<file path="src/rtl/rvvi_trace_pkg.sv">
// Shared types and defaults for the RVVI trace capture block.
// trace_rec_t describes the out_rec layout at the default ILEN/XLEN.
package rvvi_trace_pkg;

    localparam int unsigned ILEN_DEFAULT  = 32;
    localparam int unsigned XLEN_DEFAULT  = 32;
    localparam int unsigned DEPTH_DEFAULT = 8;

    typedef enum logic {
        StSync,
        StTrack
    } ord_state_e;

    typedef struct packed {
        logic [63:0]             order;
        logic [XLEN_DEFAULT-1:0] pc;
        logic [ILEN_DEFAULT-1:0] insn;
        logic                    trap;
        logic [1:0]              mode;
        logic [4:0]              rd;
        logic                    rd_we;
        logic [XLEN_DEFAULT-1:0] rd_data;
    } trace_rec_t;

endpackage

</file>
<file path="src/rtl/rvvi_trace_fifo.sv">
// Synchronous FIFO with occupancy count; pushes are refused when full unless
// a pop happens in the same cycle.
module rvvi_trace_fifo #(
    parameter int unsigned Width = 8,
    parameter int unsigned Depth = 8
) (
    input  logic                     clk,
    input  logic                     rst_n,
    input  logic                     push,
    input  logic [Width-1:0]         wdata,
    input  logic                     pop,
    output logic [Width-1:0]         rdata,
    output logic                     full,
    output logic                     empty,
    output logic [$clog2(Depth):0]   level
);

    localparam int unsigned PtrW = $clog2(Depth);

    logic [Width-1:0] mem_q [Depth];
    logic [PtrW-1:0]  wr_ptr_q, wr_ptr_d;
    logic [PtrW-1:0]  rd_ptr_q, rd_ptr_d;
    logic [PtrW:0]    cnt_q, cnt_d;
    logic             do_push, do_pop;

    assign full    = (cnt_q == (PtrW + 1)'(Depth));
    assign empty   = (cnt_q == '0);
    assign level   = cnt_q;
    assign rdata   = mem_q[rd_ptr_q];
    assign do_pop  = pop & ~empty;
    // A full FIFO still takes a push when the head leaves in the same cycle.
    assign do_push = push & (~full | do_pop);

    always_comb begin
        wr_ptr_d = wr_ptr_q;
        rd_ptr_d = rd_ptr_q;
        cnt_d    = cnt_q;
        if (do_push) wr_ptr_d = wr_ptr_q + PtrW'(1);
        if (do_pop)  rd_ptr_d = rd_ptr_q + PtrW'(1);
        if (do_push && !do_pop)      cnt_d = cnt_q + (PtrW + 1)'(1);
        else if (!do_push && do_pop) cnt_d = cnt_q - (PtrW + 1)'(1);
    end

    always_ff @(posedge clk or negedge rst_n) begin
        if (!rst_n) begin
            wr_ptr_q <= '0;
            rd_ptr_q <= '0;
            cnt_q    <= '0;
        end else begin
            wr_ptr_q <= wr_ptr_d;
            rd_ptr_q <= rd_ptr_d;
            cnt_q    <= cnt_d;
        end
    end

    always_ff @(posedge clk) begin
        if (do_push) mem_q[wr_ptr_q] <= wdata;
    end

endmodule

</file>
<file path="src/rtl/rvvi_trace_capture.sv">
// Captures RVVI retire events into trace records, checks order continuity and
// writeback flags, and buffers records in a FIFO for a ready/valid consumer.
module rvvi_trace_capture
    import rvvi_trace_pkg::*;
#(
    parameter int unsigned ILEN  = ILEN_DEFAULT,
    parameter int unsigned XLEN  = XLEN_DEFAULT,
    parameter int unsigned DEPTH = DEPTH_DEFAULT,
    localparam int unsigned RecW = 73 + ILEN + 2 * XLEN
) (
    input  logic                   clk,
    input  logic                   rst_n,
    input  logic                   tr_valid,
    input  logic [63:0]            tr_order,
    input  logic [ILEN-1:0]        tr_insn,
    input  logic                   tr_trap,
    input  logic [XLEN-1:0]        tr_pc,
    input  logic [1:0]             tr_mode,
    input  logic [31:0]            tr_x_wb,
    input  logic [32*XLEN-1:0]     tr_x_wdata,
    output logic                   out_valid,
    input  logic                   out_ready,
    output logic [RecW-1:0]        out_rec,
    output logic [$clog2(DEPTH):0] level,
    output logic [15:0]            drop_cnt,
    output logic                   order_err,
    output logic                   wb_err
);

    logic [4:0]      rd_idx;
    logic            rd_we;
    logic [XLEN-1:0] rd_data;
    logic            multi_wb;

    logic            cap_vld_q, cap_vld_d;
    logic [RecW-1:0] cap_rec_q, cap_rec_d;
    ord_state_e      state_q, state_d;
    logic [63:0]     exp_q, exp_d;
    logic            order_err_q, order_err_d;
    logic            wb_err_q, wb_err_d;
    logic [15:0]     drop_cnt_q, drop_cnt_d;

    logic            fifo_full, fifo_empty, pop, drop;

    // Descending scan so the lowest set flag wins.
    always_comb begin
        rd_idx = '0;
        for (int i = 31; i >= 0; i--) begin
            if (tr_x_wb[i]) rd_idx = 5'(i);
        end
    end

    assign rd_we    = |tr_x_wb;
    assign rd_data  = rd_we ? tr_x_wdata[rd_idx*XLEN +: XLEN] : '0;
    assign multi_wb = (tr_x_wb & (tr_x_wb - 32'd1)) != 32'd0;

    assign cap_vld_d = tr_valid;
    assign cap_rec_d = tr_valid ? {tr_order, tr_pc, tr_insn, tr_trap, tr_mode,
                                   rd_idx, rd_we, rd_data} : cap_rec_q;

    // On a match tr_order + 1 equals exp + 1, so one update covers both paths.
    always_comb begin
        state_d     = state_q;
        exp_d       = exp_q;
        order_err_d = order_err_q;
        if (tr_valid) begin
            exp_d = tr_order + 64'd1;
            unique case (state_q)
                StSync:  state_d = StTrack;
                StTrack: if (tr_order != exp_q) order_err_d = 1'b1;
                default: state_d = StSync;
            endcase
        end
    end

    assign wb_err_d   = wb_err_q | (tr_valid & multi_wb);
    assign pop        = out_valid & out_ready;
    assign drop       = cap_vld_q & fifo_full & ~pop;
    assign drop_cnt_d = (drop && drop_cnt_q != 16'hFFFF) ? drop_cnt_q + 16'd1 : drop_cnt_q;

    always_ff @(posedge clk or negedge rst_n) begin
        if (!rst_n) begin
            cap_vld_q   <= 1'b0;
            state_q     <= StSync;
            exp_q       <= '0;
            order_err_q <= 1'b0;
            wb_err_q    <= 1'b0;
            drop_cnt_q  <= '0;
        end else begin
            cap_vld_q   <= cap_vld_d;
            state_q     <= state_d;
            exp_q       <= exp_d;
            order_err_q <= order_err_d;
            wb_err_q    <= wb_err_d;
            drop_cnt_q  <= drop_cnt_d;
        end
    end

    always_ff @(posedge clk) begin
        cap_rec_q <= cap_rec_d;
    end

    rvvi_trace_fifo #(
        .Width (RecW),
        .Depth (DEPTH)
    ) u_fifo (
        .clk   (clk),
        .rst_n (rst_n),
        .push  (cap_vld_q),
        .wdata (cap_rec_q),
        .pop   (pop),
        .rdata (out_rec),
        .full  (fifo_full),
        .empty (fifo_empty),
        .level (level)
    );

    assign out_valid = ~fifo_empty;
    assign drop_cnt  = drop_cnt_q;
    assign order_err = order_err_q;
    assign wb_err    = wb_err_q;

endmodule

</file>
<file path="config.mk">
export PLATFORM = asap7
export DESIGN_NAME = rvvi_trace_capture
export DESIGN_NICKNAME = d
export VERILOG_FILES = /design/src/rtl/rvvi_trace_pkg.sv /design/src/rtl/rvvi_trace_fifo.sv /design/src/rtl/rvvi_trace_capture.sv
export SDC_FILE = /design/constraint.sdc
export NUM_CORES = 2
export LEC_CHECK = 0
export BUFFER_PORTS_ARGS = -buffer_cell BUFx2_ASAP7_75t_R
export CORE_ASPECT_RATIO = 1.25
export CORE_MARGIN = 1
export CORE_UTILIZATION = 65
export CORNER = WC
export CTS_BUF_LIST = BUFx2_ASAP7_75t_R BUFx4_ASAP7_75t_R BUFx8_ASAP7_75t_R
export DETAILED_ROUTE_END_ITERATION = 10
export GPL_TIMING_DRIVEN = 0
export PLACE_DENSITY = 0.95
export SLEW_MARGIN = 20
export SYNTH_ARGS = -nofsm -noshare
export SYNTH_HDL_FRONTEND = slang
export SYNTH_HIERARCHICAL = 1
export SYNTH_MINIMUM_KEEP_SIZE = 0
export SYNTH_SLANG_ARGS = --single-unit
</file>
<file path="constraint.sdc">
# times in ps, capacitances in fF
create_clock -name clk -period 1128 [get_ports clk]
set_input_delay 169.2 -clock clk [delete_from_list [all_inputs] [get_ports clk]]
set_output_delay 169.2 -clock clk [all_outputs]
set_load 5 [all_outputs]
</file>
==> key figures <==
Final layout
  • Most frequent cells in the layout: BUFx2, AO21x1, DFFHQNx1
  • Final design utilization: 73.6%
  • Ant. Diodes: 0
  • Area added between synthesis and finish: 12.4%
  • Ratio of cells with drive above 1 in the final layout: 36.3%
  • Fill cell count: 9124
  • Commonest non-fill, non-tap cell in the layout: BUFx2
  • Number of nets in the layout: 13600

Setup path
  • Worst EP required: 959 ps
  • CP max stage delay: 113 ps
  • Reg2reg start: u_fifo/level[1]$_DFFE_PN0P_
  • Startpoint Class: flop
  • CP Capture Type: primary output
  • Critical path's top delay family: buffers and inverters
  • Crit-path most repeated cell: BUFx2
  • Buf+Inv Stages, Crit Path: 5
  • Crit path cell chain: BUFx2 > INVx1 > BUFx2 > BUFx2 > OR3x1 > OA21x2 > BUFx2
  • Critical path peak fanout: 10
  • Crit. Startpoint: u_fifo/rd_ptr_q[2]$_DFFE_PN0P_
  • Slowest-stage cell, CP: BUFx2
  • Critical path type: flop to primary output
  • CP arrival: ~760 ps

Route
  • Total number of vias: 117000
  • Via density per instance: ~9.0
  • WL final: 51000 microns
  • 1st-pass router iterations: 6
  • DRC viols: 0
  • Initial drt markers: 3504
  • Avg WL per Cell: slightly below 4 microns
  • Antenna Nets Post-Route: 0

Logic synthesis
  • Post-synthesis compound-gate area fraction: 33.4%
  • Largest family of logic cells by synthesized area: compound AO/OA/AOI/OAI gates
  • Post-synthesis instance area: 1330 sq um
  • Post-synthesis register bit count: 1615
  • Syn_area_per_cell: 0.123 sq um
  • Fraction of registers with async set/reset: 5.82%
  • Xor/xnor share of the synthesized area: about 1.4%
  • Syn Inst Count: around 11000
  • Sequential area share after synthesis: 36.1%
  • Adder-cell share of the synthesized area: 0.0450%
  • Top_reg_cell synth: DFFHQNx1
  • Netlist cell types: 53
  • Yosys Warn Count: 33
  • Simple-gate share of the synthesized area: 18.7%

Global routing
  • Number of global-route vias before repair: 105000
  • Grt ovf: 0
  • First-pass GRT wire length: 69100 microns
  • Total track usage: approximately a quarter
  • Pin count of the biggest net entering global routing: 34

Place
  • Dpl hpwl: 41500 microns
  • GPL Wtd Cong: 0.784
  • Dpl ws: 102 ps
  • Port bufs: roughly 1400

Clock network
  • Post-CTS Setup Bufs: 0
  • CTS resizes: 0
  • CTS tree: done
  • Root buf cell: BUFx8
  • H-tree lvl count: 4
  • CTS clk-pin slew, worst paths: 23 ps
  • Worst-Skew Late Latency: 166 ps
  • Clock Sinks: 1615
  • Clk buf depth: 3
  • CTS buffer count: 178

Timing
  • Final Hold Viols: 0
  • Final setup fails: 0
  • RSZ-0062 raised after global routing: no
  • Slew Limit Fails: 0
  • WHS: a little over 30 ps
  • Final setup margin: 197 ps
  • Tcrit/Tclk final: 82.5%
  • Fin crit period: 931 ps
  • Max Clk Rate: 1070 MHz
  • Worst-margin pin slew: ~230 ps
  • Fin Setup TNS: 0 ps
  • Max_slew headroom: a little over a quarter
  • Skew final: about 14 ps

Floorplanning
  • Cell Rows: 186
  • # IOs: 1383
  • Core ar.: 2030 sq um
  • Die Wd: ~42 microns
  • Die footprint: ~2200 sq um
  • Initial core utilization: between 60% and 70%
  • Die height: 52.6 microns

Outcome
  • Status: complete, no violations

Power and ir drop
  • Cell area power density: 5100 nW/um^2
  • Maximum vdd drop: 2.64 mV
  • LEAKAGE: between 15000 and 20000 nW
  • Total power: 7.62 mW

Run
  • MaxCap Viol Count: 0

Hold path
  • Worst Hold Class: input pin to async pin
## power by group
group          internal [mW]  switching [mW]
sequential              2.37           0.359
combinational           1.76            2.06
clock                  0.573           0.473
## state kept, by name (all words and copies together), names as in the netlist
register and flops:
exp_q 64, cap_vld_q 1, drop_cnt 16, wb_err 1
u_fifo/level 4, order_err 1, u_fifo/wr_ptr_q 3, u_fifo/rd_ptr_q 3
cap_rec_q 169, state_q 1, u_fifo/mem_q 1352
## synth_stat cells, drive strengths merged (38+ instances only)
master / number / area, sq um
AO21: 1951 / 172
DFFHQN: 1521 / 444
INV: 1127 / 49.3
BUF: 1065 / 87.6
OA211: 939 / 110
AND3: 666 / 58.4
NAND2: 640 / 56.2
NOR2: 577 / 50.5
AOI21: 421 / 49.1
OA21: 284 / 29.0
OR3: 279 / 24.4
AOI211: 271 / 47.4
AND4: 243 / 24.8
AND2: 175 / 15.4
DFFASRHQN: 94 / 35.6
XNOR2: 84 / 13.5
OR4: 66 / 6.75
OAI21: 52 / 6.07
AO211: 38 / 8.86
## layer usage
| metal | GRT usage (%) | vias up | wire [microns] |
|---|---|---|---|
| M1 | - | 40700 | - |
| M6 | 0.122 | 18 | 98 |
| M3 | 50.3 | 14000 | 22900 |
| M5 | 18.5 | 104 | 6010 |
| M7 | 0.140 | - | 37 |
| M4 | 15.9 | 2713 | 9670 |
| M2 | 45.1 | 59700 | 12300 |
## worst reg2reg max path: stages (launching register included)
cell	delay (ps)
DFFASRHQNx1	137
AND4x1	62
BUFx2	36
INVx1	35
AND2x2	59
OR2x6	50
OA211x2	52
BUFx6f	40
NAND2x2	57
BUFx6f	73
BUFx4f	64
AO21x1	38
## layout make-up
type | count | area, sq um | share of cell area [%]
Clock inverter | 27 | 1.98 | 0.133
Inverter | 1127 | 49.3 | 3.30
Timing Repair Buffer | 1380 | 101 | 6.79
Sequential cell | 1615 | 479 | 32.1
Buffer | 1065 | 87.6 | 5.87
Clock buffer | 287 | 43.9 | 2.94
Multi-Input combinational cell | 6954 | 713 | 47.7
Tap cell | 466 | 13.6 | 0.910
Tie cell | 94 | 4.11 | 0.275
## cells by family after synthesis
kind of cell	count (synthesis)
other	2
XOR/XNOR	120
AO/OA/AOI/OAI	4092
AND/OR/NAND/NOR	2738
adder cells (fa/ha/maj)	4
buffers and inverters	2192
flip-flops	1615
## metrics by stage
step           instance area, sq um  cells
5_1_grt                        1490  13000
2_1_floorplan                  1330  10900
3_5_place_dp                   1450  12700
6_report                       1490  13000
4_1_cts                        1490  13000
3_3_place_gp                   1450  12700
## worst paths after layout
kind                                                       to  slack [ps]  depth (start not counted)
worst min register to register        cap_rec_q[32]$_DFFE_PP_          81                          1
max in group asynchronous               exp_q[61]$_DFFE_PN0P_         971                          4
worst min-delay path                    exp_q[30]$_DFFE_PN0P_          31                          2
worst max-delay path                             out_rec[150]         197                          7
min in group clk                          cap_vld_q$_DFF_PN0_          43                          2
worst max register to register  u_fifo/mem_q[4][59]$_DFFE_PP_         397                         11
## what timing repair did
item                       4_1_cts  5_1_grt
setup endpoints to repair        0        0
hold endpoints to repair        13        0
hold buffers                     2        0
No activity file was read; power rests on OpenSTA's default activity.
